File: src/rtl/mem_arb_pkg.sv
// Shared types and defaults for mem_arbiter: FSM states, requester ids and
// the block-base helper used when a fill is granted.
package mem_arb_pkg;

  typedef enum logic [1:0] {IDLE, FILL, WRITE} state_e;
  typedef enum logic {REQ_I, REQ_D} req_id_e;

  localparam int MEM_LAT_DEF   = 4;
  localparam int BLK_WORDS_DEF = 8;

  // Byte address of the first word of the block holding addr (16-bit words).
  function automatic logic [15:0] blk_base(input logic [15:0] addr, input int offw);
    logic [15:0] mask;
    mask = 16'hFFFF << (offw + 1);
    return addr & mask;
  endfunction

endpackage

File: src/rtl/mem_arbiter_if.sv
// Requester, memory and fill-return signals of mem_arbiter. The arbiter uses
// the master modport; requesters and the memory model sit on the slave side.
interface mem_arbiter_if
  import mem_arb_pkg::*;
#(
  parameter int BLK_WORDS = BLK_WORDS_DEF
);
  localparam int OFFW = $clog2(BLK_WORDS);

  logic            i_req;
  logic [15:0]     i_addr;
  logic            d_req;
  logic            d_wr;
  logic [15:0]     d_addr;
  logic [15:0]     d_wdata;
  logic [15:0]     mem_addr;
  logic            mem_en;
  logic            mem_wr;
  logic [15:0]     mem_wdata;
  logic [15:0]     mem_rdata;
  logic            mem_rvalid;
  logic [15:0]     fill_data;
  logic [OFFW-1:0] fill_offset;
  logic            i_fill_we;
  logic            d_fill_we;
  logic            i_done;
  logic            d_done;
  logic            busy;

  modport master (
    input  i_req, i_addr, d_req, d_wr, d_addr, d_wdata, mem_rdata, mem_rvalid,
    output mem_addr, mem_en, mem_wr, mem_wdata, fill_data, fill_offset,
           i_fill_we, d_fill_we, i_done, d_done, busy
  );

  modport slave (
    output i_req, i_addr, d_req, d_wr, d_addr, d_wdata, mem_rdata, mem_rvalid,
    input  mem_addr, mem_en, mem_wr, mem_wdata, fill_data, fill_offset,
           i_fill_we, d_fill_we, i_done, d_done, busy
  );

endinterface

File: src/rtl/mem_arbiter_blk_counter.sv
// blk_counter: W-bit word counter with synchronous clear, enable and an
// all-ones terminal-count flag; used for both issue and return indices.
module blk_counter #(
  parameter int W = 3
) (
  input  logic         clk,
  input  logic         rst,
  input  logic         clr,
  input  logic         en,
  output logic [W-1:0] cnt,
  output logic         tc
);

  logic [W-1:0] cnt_q, cnt_d;

  always_comb begin
    cnt_d = cnt_q;
    if (clr)     cnt_d = '0;
    else if (en) cnt_d = cnt_q + 1'b1;
  end

  always_ff @(posedge clk or posedge rst) begin
    if (rst) cnt_q <= '0;
    else     cnt_q <= cnt_d;
  end

  assign cnt = cnt_q;
  assign tc  = &cnt_q;

endmodule

File: src/rtl/mem_arbiter.sv
// mem_arbiter: serialises I-side block fills and D-side fills/write-throughs onto
// one multi-cycle memory. Define MEM_ARB_RR_EN for round-robin tie-breaking.
module mem_arbiter
  import mem_arb_pkg::*;
#(
  parameter int MEM_LAT   = MEM_LAT_DEF,
  parameter int BLK_WORDS = BLK_WORDS_DEF
) (
  input logic           clk,
  input logic           rst,
  mem_arbiter_if.master bus
);

  localparam int OFFW = $clog2(BLK_WORDS);

  if (MEM_LAT < 1 || BLK_WORDS < 2 || (1 << OFFW) != BLK_WORDS) begin : g_bad_param
    $error("mem_arbiter: MEM_LAT must be >= 1 and BLK_WORDS a power of two >= 2");
  end

  state_e          state_q, state_d;
  req_id_e         owner_q, owner_d, grant;
  logic [15:0]     base_q, base_d;
  logic [15:0]     mem_addr_q, mem_addr_d, mem_wdata_q, mem_wdata_d;
  logic            mem_en_q, mem_en_d, mem_wr_q, mem_wr_d;
  logic            any_req, grant_wr;
  logic [OFFW-1:0] icnt, rcnt, icnt_nxt;
  logic            icnt_tc, rcnt_tc, icnt_en, rcnt_en, cnt_clr;
  logic [15:0]     ofs_nxt;
  logic            fill_rv, fill_done;
  logic [15:0]     fill_data;
  logic            i_fill_we, d_fill_we, i_done, d_done;

  assign any_req  = bus.i_req | bus.d_req;
  assign grant_wr = (grant == REQ_D) && bus.d_wr;

`ifdef MEM_ARB_RR_EN
  req_id_e last_grant_q, last_grant_d;

  // On a tie the side that did not win last time goes first.
  always_comb begin
    grant = bus.d_req ? REQ_D : REQ_I;
    if (bus.i_req && bus.d_req) grant = (last_grant_q == REQ_D) ? REQ_I : REQ_D;
    last_grant_d = last_grant_q;
    if (state_q == IDLE && any_req) last_grant_d = grant;
  end

  always_ff @(posedge clk or posedge rst) begin
    if (rst) last_grant_q <= REQ_D;
    else     last_grant_q <= last_grant_d;
  end
`else
  always_comb grant = bus.d_req ? REQ_D : REQ_I;
`endif

  blk_counter #(.W(OFFW)) u_icnt (
    .clk(clk), .rst(rst), .clr(cnt_clr), .en(icnt_en), .cnt(icnt), .tc(icnt_tc)
  );

  blk_counter #(.W(OFFW)) u_rcnt (
    .clk(clk), .rst(rst), .clr(cnt_clr), .en(rcnt_en), .cnt(rcnt), .tc(rcnt_tc)
  );

  assign cnt_clr  = (state_q != FILL);
  assign icnt_en  = (state_q == FILL) && mem_en_q && !icnt_tc;
  assign rcnt_en  = fill_rv;
  assign icnt_nxt = icnt + 1'b1;
  assign ofs_nxt  = 16'({icnt_nxt, 1'b0});

  always_ff @(posedge clk or posedge rst) begin
    if (rst) begin
      state_q     <= IDLE;
      owner_q     <= REQ_I;
      base_q      <= '0;
      mem_addr_q  <= '0;
      mem_wdata_q <= '0;
      mem_en_q    <= 1'b0;
      mem_wr_q    <= 1'b0;
    end else begin
      state_q     <= state_d;
      owner_q     <= owner_d;
      base_q      <= base_d;
      mem_addr_q  <= mem_addr_d;
      mem_wdata_q <= mem_wdata_d;
      mem_en_q    <= mem_en_d;
      mem_wr_q    <= mem_wr_d;
    end
  end

  always_comb begin
    state_d = state_q;
    unique case (state_q)
      IDLE:    if (any_req) state_d = grant_wr ? WRITE : FILL;
      FILL:    if (fill_done) state_d = IDLE;
      WRITE:   state_d = IDLE;
      default: state_d = IDLE;
    endcase
  end

  always_comb begin
    owner_d     = owner_q;
    base_d      = base_q;
    mem_en_d    = 1'b0;
    mem_wr_d    = 1'b0;
    mem_addr_d  = mem_addr_q;
    mem_wdata_d = mem_wdata_q;
    unique case (state_q)
      IDLE: if (any_req) begin
        owner_d  = grant;
        mem_en_d = 1'b1;
        if (grant_wr) begin
          mem_wr_d    = 1'b1;
          mem_addr_d  = bus.d_addr;
          mem_wdata_d = bus.d_wdata;
        end else begin
          base_d     = blk_base((grant == REQ_D) ? bus.d_addr : bus.i_addr, OFFW);
          mem_addr_d = base_d;
        end
      end
      // Reads are issued one per cycle; the register holds the next word's address.
      FILL: if (mem_en_q && !icnt_tc) begin
        mem_en_d   = 1'b1;
        mem_addr_d = base_q + ofs_nxt;
      end
      default: ;
    endcase

    fill_rv   = (state_q == FILL) && bus.mem_rvalid;
    fill_done = fill_rv && rcnt_tc;
    fill_data = fill_rv ? bus.mem_rdata : 16'h0000;
    i_fill_we = fill_rv && (owner_q == REQ_I);
    d_fill_we = fill_rv && (owner_q == REQ_D);
    i_done    = fill_done && (owner_q == REQ_I);
    d_done    = (fill_done && (owner_q == REQ_D)) || (state_q == WRITE);
  end

  assign bus.mem_addr    = mem_addr_q;
  assign bus.mem_en      = mem_en_q;
  assign bus.mem_wr      = mem_wr_q;
  assign bus.mem_wdata   = mem_wdata_q;
  assign bus.fill_data   = fill_data;
  assign bus.fill_offset = rcnt;
  assign bus.i_fill_we   = i_fill_we;
  assign bus.d_fill_we   = d_fill_we;
  assign bus.i_done      = i_done;
  assign bus.d_done      = d_done;
  assign bus.busy        = (state_q != IDLE);

endmodule

File: src/flat_wrapper.sv
// flat-port wrapper written by rule: the top's interface ports become plain ports
module mem_arbiter_flat import mem_arb_pkg::*;
#(
  parameter int MEM_LAT   = MEM_LAT_DEF,
  parameter int BLK_WORDS = BLK_WORDS_DEF
)
  (clk, rst, bus_i_req, bus_i_addr, bus_d_req, bus_d_wr, bus_d_addr, bus_d_wdata, bus_mem_rdata, bus_mem_rvalid, bus_mem_addr, bus_mem_en, bus_mem_wr, bus_mem_wdata, bus_fill_data, bus_fill_offset, bus_i_fill_we, bus_d_fill_we, bus_i_done, bus_d_done, bus_busy);
  mem_arbiter_if #(.BLK_WORDS(BLK_WORDS)) bus_i ();
  input logic clk;
  input logic rst;
  input wire logic [$bits(bus_i.i_req)-1:0] bus_i_req;
  input wire logic [$bits(bus_i.i_addr)-1:0] bus_i_addr;
  input wire logic [$bits(bus_i.d_req)-1:0] bus_d_req;
  input wire logic [$bits(bus_i.d_wr)-1:0] bus_d_wr;
  input wire logic [$bits(bus_i.d_addr)-1:0] bus_d_addr;
  input wire logic [$bits(bus_i.d_wdata)-1:0] bus_d_wdata;
  input wire logic [$bits(bus_i.mem_rdata)-1:0] bus_mem_rdata;
  input wire logic [$bits(bus_i.mem_rvalid)-1:0] bus_mem_rvalid;
  output wire logic [$bits(bus_i.mem_addr)-1:0] bus_mem_addr;
  output wire logic [$bits(bus_i.mem_en)-1:0] bus_mem_en;
  output wire logic [$bits(bus_i.mem_wr)-1:0] bus_mem_wr;
  output wire logic [$bits(bus_i.mem_wdata)-1:0] bus_mem_wdata;
  output wire logic [$bits(bus_i.fill_data)-1:0] bus_fill_data;
  output wire logic [$bits(bus_i.fill_offset)-1:0] bus_fill_offset;
  output wire logic [$bits(bus_i.i_fill_we)-1:0] bus_i_fill_we;
  output wire logic [$bits(bus_i.d_fill_we)-1:0] bus_d_fill_we;
  output wire logic [$bits(bus_i.i_done)-1:0] bus_i_done;
  output wire logic [$bits(bus_i.d_done)-1:0] bus_d_done;
  output wire logic [$bits(bus_i.busy)-1:0] bus_busy;
  assign bus_i.i_req = bus_i_req;
  assign bus_i.i_addr = bus_i_addr;
  assign bus_i.d_req = bus_d_req;
  assign bus_i.d_wr = bus_d_wr;
  assign bus_i.d_addr = bus_d_addr;
  assign bus_i.d_wdata = bus_d_wdata;
  assign bus_i.mem_rdata = bus_mem_rdata;
  assign bus_i.mem_rvalid = bus_mem_rvalid;
  assign bus_mem_addr = bus_i.mem_addr;
  assign bus_mem_en = bus_i.mem_en;
  assign bus_mem_wr = bus_i.mem_wr;
  assign bus_mem_wdata = bus_i.mem_wdata;
  assign bus_fill_data = bus_i.fill_data;
  assign bus_fill_offset = bus_i.fill_offset;
  assign bus_i_fill_we = bus_i.i_fill_we;
  assign bus_d_fill_we = bus_i.d_fill_we;
  assign bus_i_done = bus_i.i_done;
  assign bus_d_done = bus_i.d_done;
  assign bus_busy = bus_i.busy;
  mem_arbiter #(.MEM_LAT(MEM_LAT), .BLK_WORDS(BLK_WORDS)) u_core (.clk(clk), .rst(rst), .bus(bus_i));
endmodule
File: config.mk
export PLATFORM = ihp-sg13g2
export DESIGN_NAME = mem_arbiter_flat
export DESIGN_NICKNAME = d
export VERILOG_FILES = /design/src/rtl/mem_arb_pkg.sv /design/src/rtl/mem_arbiter_if.sv /design/src/rtl/mem_arbiter_blk_counter.sv /design/src/rtl/mem_arbiter.sv /design/src/flat_wrapper.sv
export SDC_FILE = /design/constraint.sdc
export NUM_CORES = 1
export LEC_CHECK = 0
export BUFFER_PORTS_ARGS = -buffer_cell sg13g2_buf_2
export CORE_ASPECT_RATIO = 0.6
export CORE_MARGIN = 25
export CORE_UTILIZATION = 45
export CTS_CLUSTER_DIAMETER = 60
export DETAILED_ROUTE_END_ITERATION = 10
export PLACE_DENSITY = 0.76
export SYNTH_ARGS = -nofsm -noshare
export SYNTH_HDL_FRONTEND = slang
export SYNTH_SLANG_ARGS = --single-unit
File: constraint.sdc
create_clock -name clk -period 2.6 [get_ports clk]
set_clock_uncertainty 0.2 [all_clocks]
set_input_delay 0.78 -clock clk [delete_from_list [all_inputs] [get_ports clk]]
set_output_delay 0.78 -clock clk [all_outputs]
set_load 0.02 [all_outputs]
File: ihp-sg13g2_excerpts/config.mk
# Some lines of ihp-sg13g2/config.mk
# The design's config.mk overrides what is set with ?=.
export DONT_USE_CELLS += \
sg13g2_lgcp_1 \
sg13g2_sighold \
sg13g2_slgcp_1 \
sg13g2_dfrbp_2
export IO_PLACER_V ?= Metal2
export IO_PLACER_H ?= Metal3
export MIN_ROUTING_LAYER    ?= Metal2
export MAX_ROUTING_LAYER    ?= Metal5
File: ihp-sg13g2_excerpts/tech.lef
# Some lines of ihp-sg13g2/lef/sg13g2_tech.lef
LAYER Metal2
  TYPE ROUTING ;
  DIRECTION VERTICAL ;
  PITCH 0.48 ;
  WIDTH 0.20 ;
END Metal2
LAYER Metal3
  TYPE ROUTING ;
  DIRECTION HORIZONTAL ;
  PITCH 0.42 ;
  WIDTH 0.20 ;
END Metal3
LAYER Metal4
  TYPE ROUTING ;
  DIRECTION VERTICAL ;
  PITCH 0.48 ;
  WIDTH 0.20 ;
END Metal4
LAYER Metal5
  TYPE ROUTING ;
  DIRECTION HORIZONTAL ;
  PITCH 0.42 ;
  WIDTH 0.20 ;
END Metal5
# Some lines of ihp-sg13g2/lef/sg13g2_stdcell.lef
SITE CoreSite
  CLASS CORE ;
  SIZE 0.48 BY 3.78 ;
END CoreSite
File: ihp-sg13g2_excerpts/setRC.tcl
# Some lines of ihp-sg13g2/setRC.tcl
# Resistance in kohm and capacitance in pF, per um of wire. Final timing uses extracted values instead.
set_layer_rc -layer Metal2 -resistance 2.53519E-03 -capacitance 1.69121E-04
set_layer_rc -layer Metal3 -resistance 1.54329E-03 -capacitance 1.82832E-04
set_layer_rc -layer Metal4 -resistance 6.31424E-04 -capacitance 1.66454E-04
set_layer_rc -layer Metal5 -resistance 6.84051E-04 -capacitance 8.57431E-05
set_wire_rc -signal -resistance 2.07259E-03 -capacitance 1.73072E-04
set_wire_rc -clock -resistance 2.48603E-03 -capacitance 1.44812E-04
File: ihp-sg13g2_excerpts/cells.lib
/* Excerpt of the cell library that the flow read, with its values unchanged. Cells: for some kinds
   of gate, the type with the most instances after synthesis of run 1. It also covers part of the
   worst setup path after layout of run 1. Delay tables are given for some arcs of that path. Other
   cells, attributes and tables are omitted. */
/* ihp-sg13g2/lib/sg13g2_stdcell_typ_1p20V_25C.lib */
library (sg13g2_stdcell_typ_1p20V_25C) {
  delay_model : table_lookup;
  capacitive_load_unit (1,pf);
  leakage_power_unit : "1pW";
  time_unit : "1ns";
  voltage_unit : "1V";
  nom_temperature : 25;
  nom_voltage : 1.2;
  operating_conditions (sg13g2_stdcell_typ_1p20V_25C) {
    process : 1;
    temperature : 25;
    voltage : 1.2;
  }
  lu_table_template (TIMING_DELAY_7x7ds1) {
    variable_1 : input_net_transition;
    variable_2 : total_output_net_capacitance;
  }
  cell (sg13g2_and2_1) {
    area : 9.072;
    cell_leakage_power : 137.61;
    pin (X) {
      direction : "output";
      function : "(A*B)";
    }
    pin (A) {
      direction : "input";
      capacitance : 0.00254256;
    }
    pin (B) {
      direction : "input";
      capacitance : 0.00253612;
    }
  }
  cell (sg13g2_and4_1) {
    area : 14.5152;
    pin (X) {
      direction : "output";
      function : "(A*B*C*D)";
      timing () {
        related_pin : "D";
        timing_sense : positive_unate;
        timing_type : combinational;
        cell_rise (TIMING_DELAY_7x7ds1) {
          index_1 ("0.0186, 0.0966, 0.174, 0.3294, 0.6408, 1.263, 2.5074");
          index_2 ("0.001, 0.0234, 0.039, 0.0648, 0.108, 0.18, 0.3");
          values ( \
            "0.139669, 0.222515, 0.268042, 0.340424, 0.460277, 0.659686, 0.992166", \
            "0.167619, 0.250848, 0.296248, 0.368772, 0.488779, 0.688332, 1.02136", \
            "0.188147, 0.272422, 0.317811, 0.390374, 0.51056, 0.710065, 1.04319", \
            "0.219707, 0.306693, 0.352879, 0.425586, 0.545731, 0.74549, 1.07782", \
            "0.266848, 0.358678, 0.406037, 0.478739, 0.599117, 0.799065, 1.13135", \
            "0.328531, 0.433812, 0.482444, 0.556144, 0.67682, 0.876498, 1.209", \
            "0.406744, 0.535035, 0.590055, 0.667628, 0.790693, 0.991839, 1.32368" \
          );
        }
      }
    }
    pin (A) {
      direction : "input";
      capacitance : 0.00236977;
    }
    pin (B) {
      direction : "input";
      capacitance : 0.00249579;
    }
    pin (C) {
      direction : "input";
      capacitance : 0.00249119;
    }
    pin (D) {
      direction : "input";
      capacitance : 0.00249915;
    }
  }
  cell (sg13g2_buf_2) {
    area : 9.072;
    pin (X) {
      direction : "output";
      function : "A";
      timing () {
        related_pin : "A";
        timing_sense : positive_unate;
        timing_type : combinational;
        cell_rise (TIMING_DELAY_7x7ds1) {
          index_1 ("0.0186, 0.0966, 0.174, 0.3294, 0.6408, 1.263, 2.5074");
          index_2 ("0.001, 0.0468, 0.078, 0.1296, 0.216, 0.36, 0.6");
          values ( \
            "0.0560683, 0.126202, 0.169967, 0.241918, 0.362315, 0.562233, 0.895548", \
            "0.0935084, 0.164723, 0.20844, 0.280341, 0.400506, 0.601202, 0.934418", \
            "0.117733, 0.190429, 0.234213, 0.306203, 0.42641, 0.626761, 0.960431", \
            "0.152792, 0.229717, 0.272788, 0.344359, 0.46425, 0.664215, 0.997503", \
            "0.200937, 0.287749, 0.330368, 0.401223, 0.520785, 0.719891, 1.05289", \
            "0.26609, 0.368462, 0.411913, 0.48229, 0.601108, 0.800279, 1.13212", \
            "0.354724, 0.48041, 0.528316, 0.600564, 0.719995, 0.917843, 1.24889" \
          );
        }
      }
    }
    pin (A) {
      direction : "input";
      capacitance : 0.00261926;
    }
  }
  cell (sg13g2_dfrbpq_1) {
    area : 48.9888;
    cell_leakage_power : 510.516;
    pin (Q) {
      direction : "output";
      function : "IQ";
    }
    pin (CLK) {
      direction : "input";
      capacitance : 0.00276968;
    }
    pin (D) {
      direction : "input";
      capacitance : 0.00141962;
    }
    pin (RESET_B) {
      direction : "input";
      capacitance : 0.00508666;
    }
    ff (IQ,IQN) {
      clear : "RESET_B'";
      clocked_on : "CLK";
      next_state : "D";
    }
  }
  cell (sg13g2_mux2_1) {
    area : 18.144;
    cell_leakage_power : 246.339;
    pin (X) {
      direction : "output";
      function : "(!S*A0)+(S*A1)";
    }
    pin (A0) {
      direction : "input";
      capacitance : 0.00278055;
    }
    pin (A1) {
      direction : "input";
      capacitance : 0.00288461;
    }
    pin (S) {
      direction : "input";
      capacitance : 0.00505031;
    }
  }
  cell (sg13g2_o21ai_1) {
    area : 9.072;
    cell_leakage_power : 126.64;
    pin (Y) {
      direction : "output";
      function : "!((A1+A2)*B1)";
    }
    pin (A1) {
      direction : "input";
      capacitance : 0.00337155;
    }
    pin (A2) {
      direction : "input";
      capacitance : 0.0033406;
    }
    pin (B1) {
      direction : "input";
      capacitance : 0.00320963;
    }
  }
}
# Cells and area after synthesis of run 1, for the excerpt's cell types
[synth_cell_usage]
columns = ["cell", "count", "area_um2"]
rows = [
  ["mux2_1", 61, 1106.8],
  ["dfrbpq_1", 55, 2694.4],
  ["and2_1", 18, 163.3],
  ["o21ai_1", 8, 72.6],
  ["buf_2", 4, 36.3],
  ["and4_1", 2, 29.0],
  ["other types (21)", 60, 742.1],
  ["total", 208, 4844.4],
]

# Worst setup path after layout of run 1, arc by arc
# Loads are pin plus wire capacitance. Wire resistance can move a delay away from a plain table lookup.
[layout_launch]
path_type = "input to output"
port_arrival_ns = 0.7800
[layout_path_arcs]
columns = ["cell", "arc", "edges", "wire_delay_in_ns", "input_slew_ns", "fanout", "output_load_pF", "arc_delay_ns"]
rows = [
  ["buf_2", "A to X", "rise to rise", 0.0001, 0.0001, 5, 0.0226, 0.0800],
  ["and2_1", "A to X", "rise to rise", 0.0002, 0.0550, 8, 0.0287, 0.1650],
  ["nor2b_2", "B_N to Y", "rise to rise", 0.0003, 0.1242, 2, 0.0071, 0.1436],
  ["and4_1", "D to X", "rise to rise", 0.0001, 0.0543, 1, 0.0032, 0.1607],
  ["buf_2", "A to X", "rise to rise", 0.0000, 0.0404, 1, 0.0246, 0.1026],
]
[layout_path_end]
t_arrival_ns = 1.4329
required_time_ns = 1.6200
slack_ns = 0.1871

==> results.yml, run 1 <==
outcome:
  outcome: "complete, no violations"
timing:
  drv_fanout: 0
  fmax_mhz: 414.4
  whs_ns: 0.1190
  maxSlewHeadroom: 0.8357
  worstMarginPinSlew_ns: 0.4121
  finalHoldViolations: 0
  finalCritPeriodShare: 0.9280
  drv_slew: 0
  period_minus_slack_ns: 2.413
  fin_ws_ns: 0.1871
  fin_setup_tns_ns: 0
  finalSetupViolCount: 0
  rsz0062_at_grt: "no"
routing:
  vias: 1969
  routed-wl-metal3_um: 5973
  wl_metal2_um: 4729
  drc: 0
  metal4WireLength_um: 84
  post_drt_wl_per_cell_um: 30.73
  drt_first_pass_iters: 4
  antenna_left: 0
  drt_iter0_drc: 77
  routed_wl_um: 10790
  detail_route.vias_per_cell: 5.610
critical_path:
  worstSetupEndpointType: "output port"
  arrival_ns: 1.43
  crit_top_cell: "buf_2"
  critPathKind: "input port to output port"
  path_max_fanout: 8
  cp_slowest_cell: "and2_1"
  r2r_cells: 5
  startpoint: "bus_mem_rvalid"
  critical_path.cell_chain: "buf_2 > and2_1 > nor2b_2 > and4_1 > buf_2"
  crit_path_end: "bus_i_done"
  critPathRequiredTime_ns: 1.62
  r2r_end: "u_core.bus.mem_addr[12]"
  max_stage_delay_ns: 0.17
  timing.rr.start: "u_core.state_q[0]"
  setup.worst_path.start_class: "input port"
  rrSetupSlack_ns: 1.13
finish:
  synthToLayoutAreaGrowth_pct: 24.68
  diodes: 0
  drive_gt1_frac: 0.4245
  nFillCells: 531
  final_util: 0.5987
  stdcell_count: 351
  design_area_um2: 6040
  nNetsFinal: 422
grt:
  grt_pass1_vias: 2210
  grt_max_degree: 9
  grt_usage: 0.06123
  antenna_found_initial: 0
  grt_pass1_wl_um: 16060
  grt_overflow_total: 0
cts:
  clk_pin_slew_ns: 0.05
  cts_root_buf: "buf_4"
  cts_tree: "done"
  htree_levels: 3
  numCtsBuffers: 9
  postCtsSetupRepairBufs: 0
  postCtsResizedCells: 0
  cts_buffer_depth: 2
  cts.hold.buffers_added: 0
  cts_sinks: 55
  clkLatencyLatePin_ns: 0.23
die:
  core_area_um2: 10090
  start_util: 0.4802
  die_w_um: 184.0
  io_pins: 128
  die_area_um2: 23980
  fp.dieH_um: 130.4
  taps: 0
  row_count: 20
yosys:
  avgSynthCellArea_um2: 23.29
  synth.distinct_cells: 27
  ys_warn_count: 1
  yosys.area.top_type: "dfrbpq_1"
  synthesis.nets: 278
  syn_inst: 208
  yosys-top-cells-area: "dfrbpq_1 56%, mux2_1 23%, and2_1 3.4%"
  ys_ff_latch: 55
  synth-main-ff-cell: "dfrbpq_1"
  netlist_top_cells_count: "61 x mux2_1, 55 x dfrbpq_1, 18 x and2_1"
  yosysSeqAreaShare: 0.5562
  synth_top_area_share: 0.5562
  synth_area_um2: 4844
  yosysMostFrequentCell: "mux2_1"
worst_hold_path:
  min_path_type: "flip-flop to flip-flop"
power_and_ir_drop:
  leakagePower_nw: 291.9
  ir_drop_mv: 5.060
  finalPower_mw: 3.314
  power.density_nw_per_um2: 548.6
placement:
  globalplace.congestion: 0.6270
  dp_slack_ns: 0.1862
  dpl.hpwl_um: 9136
  placed_area_um2: 5904
  io_buffers: 123
  dp_cells: 341
run:
  max_cap_viol_count: 0
-- registers in the layout, summed over array words and instances, names as in the netlist --
signal,count
u_core.bus.mem_addr,16
u_core.state_q,2
u_core.owner_q,1
u_core.u_icnt.cnt,3
u_core.bus.mem_wr,1
u_core.bus.mem_wdata,16
u_core.u_rcnt.cnt,3
u_core.bus.mem_en,1
u_core.base_q,12
-- worst min path at each step --
stage	start	to	slack (ns)	cells after the start
4_1_cts	u_core.bus.mem_wdata[14]	u_core.bus.mem_wdata[14]	0.12	1
3_3_place_gp	u_core.bus.mem_addr[12]	u_core.bus.mem_addr[12]	0.11	1
6_report	u_core.bus.mem_wdata[14]	u_core.bus.mem_wdata[14]	0.12	1
5_1_grt	u_core.bus.mem_addr[11]	u_core.bus.mem_addr[11]	0.13	1
2_1_floorplan	u_core.base_q[11]	u_core.base_q[11]	0.1	1
3_5_place_dp	u_core.base_q[13]	u_core.base_q[13]	0.11	1
-- per-layer routing --
metal,vias to the layer above,GRT usage,share of wire
Metal5,-,0,0
Metal4,0,0.0009159,0.0078
Metal3,14,0.1223,0.55
Metal2,901,0.1207,0.44
Metal1,1054,-,-
-- worst max-delay path: cells and delay by family --
kind | cells | cell delay [ns]
buffers and inverters | 2 | 0.18
AND/OR/NAND/NOR | 3 | 0.47
-- power by group --
group	switching [mW]	internal, mW
Combinational	0.550	0.626
Sequential	0.152	1.69
Clock	0.165	0.129
-- layout make-up --
type	instances	area [um^2]	area share
Sequential cell	55	2694	0.4461
Multi-Input combinational cell	134	1889	0.3127
Timing Repair Buffer	145	1281	0.2121
Clock buffer	9	130.6	0.02163
Inverter	7	39.92	0.006609
Clock inverter	1	5.443	0.0009012
-- cells in the final DEF, fill, tap and decap left out, drive strengths merged --
cell,netlist,final
inv,7,8
nand4,3,3
buf,12,154
nor2b,4,4
dfrbpq,55,55
nand3,5,5
a22oi,1,1
xnor2,3,3
and4,2,2
mux2,68,68
nand2,6,6
nand2b,1,1
xor2,2,2
o21ai,8,8
nor2,7,7
nor3,3,3
a21oi,3,3
and2,18,18
-- cell families (layout without fill, tap and decap cells) --
kind of cell / count (synthesis) / in the layout / share of synthesized area
and+or+nand+nor: 49 / 49 / 0.09476
DFF: 55 / 55 / 0.5562
AOI/OAI and AO/OA: 12 / 12 / 0.02284
buffers and inverters: 19 / 162 / 0.05393
muxes: 68 / 68 / 0.2573
xor gates and xnor gates: 5 / 5 / 0.01498
No activity file was read; power rests on OpenSTA's default activity.
==> run 2, diff against run 1 <==
Settings changed: SYNTH_HIERARCHICAL set to 1.
==> run 2 against run 1 <==
Final area decreased by 0.30%. Maximum frequency up 0.75%. Critical endpoint is now bus_fill_data[15]. Final cell count is 9.4% higher. Routed wire length increased by 3.8%. Global-route usage grew 0.30 points. Largest power group unchanged. Clock-buffer cell count unchanged. Largest cell class unchanged.
==> results.yml, run 2 <==
outcome:
  outcome: "complete, no violations"
yosys:
  yosys.area.top_type: "dfrbpq_1"
  synth-main-ff-cell: "dfrbpq_1"
  ys_ff_latch: 55
  netlist_top_cells_count: "55 x dfrbpq_1, 40 x mux2_1, 33 x and2_1"
  yosys-top-cells-area: "dfrbpq_1 57%, mux2_1 15%, and2_1 6.3%"
  synth_top_area_share: 0.5675
  synth_area_um2: 4748
  yosysSeqAreaShare: 0.5675
  synth.distinct_cells: 22
  avgSynthCellArea_um2: 20.03
  synthesis.nets: 307
  syn_inst: 237
  yosysMostFrequentCell: "dfrbpq_1"
  ys_warn_count: 6
routing:
  drc: 0
  routed.top_layer: "Metal4"
  metal4WireLength_um: 123
  vias: 2065
  detail_route.vias_per_cell: 5.378
  routed-wl-metal3_um: 5344
  antenna_left: 0
  drt_first_pass_iters: 4
  post_drt_wl_per_cell_um: 29.15
  wl_metal2_um: 5726
  routed_wl_um: 11190
  drt_iter0_drc: 118
grt:
  grt_usage: 0.06428
  antenna_found_initial: 0
  grt_max_degree: 9
  grt_overflow_total: 0
  grt_pass1_vias: 2287
  grt_pass1_wl_um: 16500
cts:
  htree_levels: 3
  clkLatencyLatePin_ns: 0.23
  cts_root_buf: "buf_4"
  numCtsBuffers: 9
  cts_buffer_depth: 2
  postCtsSetupRepairBufs: 0
  clk_pin_slew_ns: 0.05
  cts_sinks: 55
  cts_tree: "done"
  postCtsResizedCells: 0
  cts.hold.buffers_added: 0
finish:
  diodes: 0
  design_area_um2: 6022
  nNetsFinal: 455
  register_area_um2: 2694
  nFillCells: 528
  final_cell_mix: "124 x buf_2, 55 x dfrbpq_1, 40 x mux2_1, 33 x and2_1, 26 x buf_1"
  stdcell_count: 384
  final_common_cell: "buf_2"
  synthToLayoutAreaGrowth_pct: 26.82
  final_util: 0.6035
  drive_gt1_frac: 0.3568
  multi_input_area_um2: 1827
critical_path:
  arrival_ns: 1.42
  worstSetupEndpointType: "output port"
  setup.worst_path.start_class: "input port"
  critPathRequiredTime_ns: 1.62
  crit_path_end: "bus_fill_data[15]"
  r2r_cells: 7
  max_stage_delay_ns: 0.19
  cp_top_family: "buffers and inverters"
  timing.rr.start: "u_core/state_q[0]"
  critPathKind: "input port to output port"
  cp_slowest_cell: "buf_1"
  rrSetupSlack_ns: 1.03
  path_max_fanout: 8
  path_buf_inv: 3
  startpoint: "bus_mem_rvalid"
  r2r_end: "u_core/bus.mem_addr[14]"
  crit_cells: 5
  critical_path.cell_chain: "buf_2 > and2_1 > buf_1 > and2_1 > buf_2"
timing:
  drv_fanout: 0
  fin_ws_ns: 0.2050
  finalSetupViolCount: 0
  fin_setup_tns_ns: 0
  finalCritPeriodShare: 0.9212
  maxSlewHeadroom: 0.8445
  worstMarginPinSlew_ns: 0.3899
  drv_slew: 0
  finalHoldViolations: 0
  rsz0062_at_grt: "no"
  period_minus_slack_ns: 2.395
  fmax_mhz: 417.5
die:
  core_area_um2: 9979
  die_area_um2: 23660
  row_count: 20
  taps: 0
  io_pins: 128
  start_util: 0.4758
  die_w_um: 182.6
  fp.dieH_um: 129.6
power_and_ir_drop:
  ir_drop_mv: 11.91
  power.density_nw_per_um2: 522.5
  leakagePower_nw: 285.3
placement:
  placed_area_um2: 5886
  dp_cells: 374
  io_buffers: 123
  globalplace.congestion: 0.5963
  dpl.hpwl_um: 9553
  dp_slack_ns: 0.2100
run:
  max_cap_viol_count: 0
worst_hold_path:
  min_path_type: "flip-flop to flip-flop"
## run 2: kinds of logic after synthesis
kind of cell,after synthesis,share of synthesized area
muxes,40,0.1529
xor gates and xnor gates,8,0.02446
DFF,55,0.5675
AOI/OAI and AO/OA,36,0.07065
buffers and inverters,22,0.04777
and+or+nand+nor,76,0.1368
## run 2: worst min-delay path by stage
stage / from / end / slack [ns] / depth (start not counted)
floorplan: u_core/owner_q / u_core/owner_q / 0.1 / 2
global placement: u_core/bus.mem_addr[13] / u_core/bus.mem_addr[13] / 0.07 / 2
detailed placement: u_core/bus.mem_addr[9] / u_core/bus.mem_addr[9] / 0.08 / 2
CTS: u_core/bus.mem_addr[9] / u_core/bus.mem_addr[9] / 0.09 / 2
global route: u_core/bus.mem_addr[9] / u_core/bus.mem_addr[9] / 0.11 / 2
finish: u_core/bus.mem_addr[2] / u_core/bus.mem_addr[2] / 0.08 / 2
## run 2: worst min-delay path, stage by stage, from the launching register on
cell	delay, ns
dfrbpq_1	0.18
nand2_1	0.03
o21ai_1	0.04
## run 2: report_power, final
part	internal (mW)	switching, mW
clock network	0.129	0.171
logic	0.475	0.578
registers	1.66	0.131
total	2.27	0.881
## run 2: area by class of cell
type	instances	area share
flip-flops and latches	55	0.4474
multi-input cells	160	0.3034
repair buffers	150	0.2181
clock buffers	9	0.02169
inverters	9	0.008436
clock inverters	1	0.0009039
## run 2: per-stage QoR
step | hold slack, ns | power [mW]
final | 0.08324 | 3.146
after global routing | 0.1069 | 3.328
after CTS | 0.08979 | 3.181
after detailed placement | 0.07555 | 2.885
after global placement | 0.07115 | 2.852
after floorplan | 0.09789 | 2.484
## run 2: metal layers
layer | vias to the layer above | global-route usage
Metal3 | 26 | 0.1104
Metal2 | 905 | 0.1522
Metal5 | - | 0
Metal4 | 0 | 0
Metal1 | 1134 | -
==> run 3, diff against run 2 <==
Settings changed: HOLD_SLACK_MARGIN set to 0.15.
==> run 3 against run 2 <==
Setup slack worse by 0.0067 ns. Via count is 11% higher. Register-to-register slack got worse by 0.30 ns. Power rose by 16%. Die area unchanged. Highest routed layer is now Metal5. Sequential power is essentially flat. Sequential cell count is the same. Largest power group unchanged. Final area up 15%. Clock-buffer cell count is the same. Utilization rose by 8.8 points.
==> results.yml, run 3 (synthesized netlist as in run 2, its figures left out) <==
placement:
  dp_cells: 374
  io_buffers: 123
  dp_slack_ns: 0.2100
  globalplace.congestion: 0.5963
  dpl.hpwl_um: 9553
timing:
  fmax_mhz: 416.4
  drv_slew: 0
  maxSlewHeadroom: 0.8378
  finalCritPeriodShare: 0.9237
  fin_setup_tns_ns: 0
  drv_fanout: 0
  finalSetupViolCount: 0
  fin_ws_ns: 0.1983
  finalHoldViolations: 0
  period_minus_slack_ns: 2.402
  worstMarginPinSlew_ns: 0.4068
  rsz0062_at_grt: "no"
grt:
  grt_most_used_layer: "Metal2"
  metal4_usage: 0
  grt_max_degree: 9
  grt_usage: 0.07172
  grt_pass1_vias: 2566
  grtUsagemetal2: 0.1759
  grt_overflow_total: 0
  antenna_found_initial: 0
  grt_pass1_wl_um: 18600
  use_metal3: 0.1187
die:
  row_count: 20
  io_pins: 128
  die_area_um2: 23660
  start_util: 0.4758
  die_w_um: 182.6
  core_area_um2: 9979
  taps: 0
  fp.dieH_um: 129.6
worst_hold_path:
  min_path_type: "flip-flop to flip-flop"
  whs_path_depth: 2
  worstHoldStart: "u_core/base_q[10]"
  hold_end: "u_core/bus.mem_addr[10]"
finish:
  drive_gt1_frac: 0.3128
  final_common_cell: "buf_2"
  synthToLayoutAreaGrowth_pct: 45.40
  final_cell_mix: "124 x buf_2, 55 x dfrbpq_1, 54 x dlygate4sd3_1, 40 x mux2_1, 33 x and2_1"
  nNetsFinal: 509
  diodes: 0
  nFillCells: 474
  stdcell_count: 438
routing:
  detail_route.vias_per_cell: 5.219
  drt_iter0_drc: 118
  drt_first_pass_iters: 4
  post_drt_wl_per_cell_um: 28.11
  vias: 2286
  drc: 0
  routed_wl_um: 12310
  antenna_left: 0
cts:
  cts_sinks: 55
  htree_levels: 3
  cts_root_buf: "buf_4"
  postCtsResizedCells: 0
  cts_buffer_depth: 2
  cts_tree: "done"
  numCtsBuffers: 9
  clkLatencyLatePin_ns: 0.24
  clk_pin_slew_ns: 0.05
critical_path:
  r2r_end: "u_core/bus.mem_addr[8]"
  critPathKind: "input port to output port"
  arrival_ns: 1.42
  setup.worst_path.start_class: "input port"
  timing.rr.start: "u_core/state_q[0]"
  path_max_fanout: 8
  rrSetupSlack_ns: 0.73
  r2r_cells: 8
  worstSetupEndpointType: "output port"
  critPathRequiredTime_ns: 1.62
power_and_ir_drop:
  leakagePower_nw: 250.4
  finalPower_mw: 3.664
  ir_drop_mv: 7.678
  power.density_nw_per_um2: 530.7
outcome:
  outcome: "complete, no violations"
run:
  max_cap_viol_count: 0
run 3: cell types whose count changed in the layout (fill, tap and decap cells not counted):
cell and change:
dlygate4sd3_1 +54
run 3: metal layers:
layer,share of wire,routed length (um)
Metal4,0.0047,58
Metal2,0.54,6693
Metal5,0.0043,53
Metal3,0.45,5505
run 3: report_power, final:
| part | switching, mW | internal [mW] |
|---|---|---|
| logic | 0.662 | 0.917 |
| registers | 0.121 | 1.66 |
| clock network | 0.174 | 0.129 |
| total | 0.957 | 2.71 |
run 3: what timing repair did:
| action | 4_1_cts | 5_1_grt |
|---|---|---|
| hold buffers | 54 | 0 |
| setup buffers | 0 | 0 |
| hold endpoints to repair | 45 | 0 |
run 3: final cells by class:
cell class	instances	area, um^2	share of cell area
Sequential cell	55	2694	0.3903
Timing Repair Buffer	204	2195	0.3180
Multi-Input combinational cell	160	1827	0.2647
Clock buffer	9	130.6	0.01892
Inverter	9	50.80	0.007359
Clock inverter	1	5.443	0.0007884
run 3: critical path, cell delays in order:
cell and delay, ns:
buf_2 0.06, and2_1 0.16, buf_1 0.19, and2_1 0.13, buf_2 0.10
run 3: worst max path at each step:
| stage | to | start | slack (ns) | depth (start not counted) |
|---|---|---|---|---|
| detailed placement | bus_fill_data[15] | bus_mem_rvalid | 0.21 | 5 |
| global placement | bus_d_fill_we | bus_mem_rvalid | 0.25 | 5 |
| global route | bus_fill_data[1] | bus_mem_rvalid | 0.13 | 5 |
| CTS | bus_fill_data[15] | bus_mem_rvalid | 0.20 | 5 |
| floorplan | bus_i_done | bus_mem_rvalid | 0.28 | 4 |
| finish | bus_fill_data[15] | bus_mem_rvalid | 0.20 | 5 |
run 3: metrics by stage:
step | utilization | instance area (um^2) | hold WS, ns
detailed placement | 0.5898 | 5886 | 0.07555
global route | 0.6918 | 6904 | 0.1767
floorplan | - | 4748 | 0.09789
global placement | 0.5898 | 5886 | 0.07115
finish | 0.6918 | 6904 | 0.1512
CTS | 0.6918 | 6904 | 0.1504
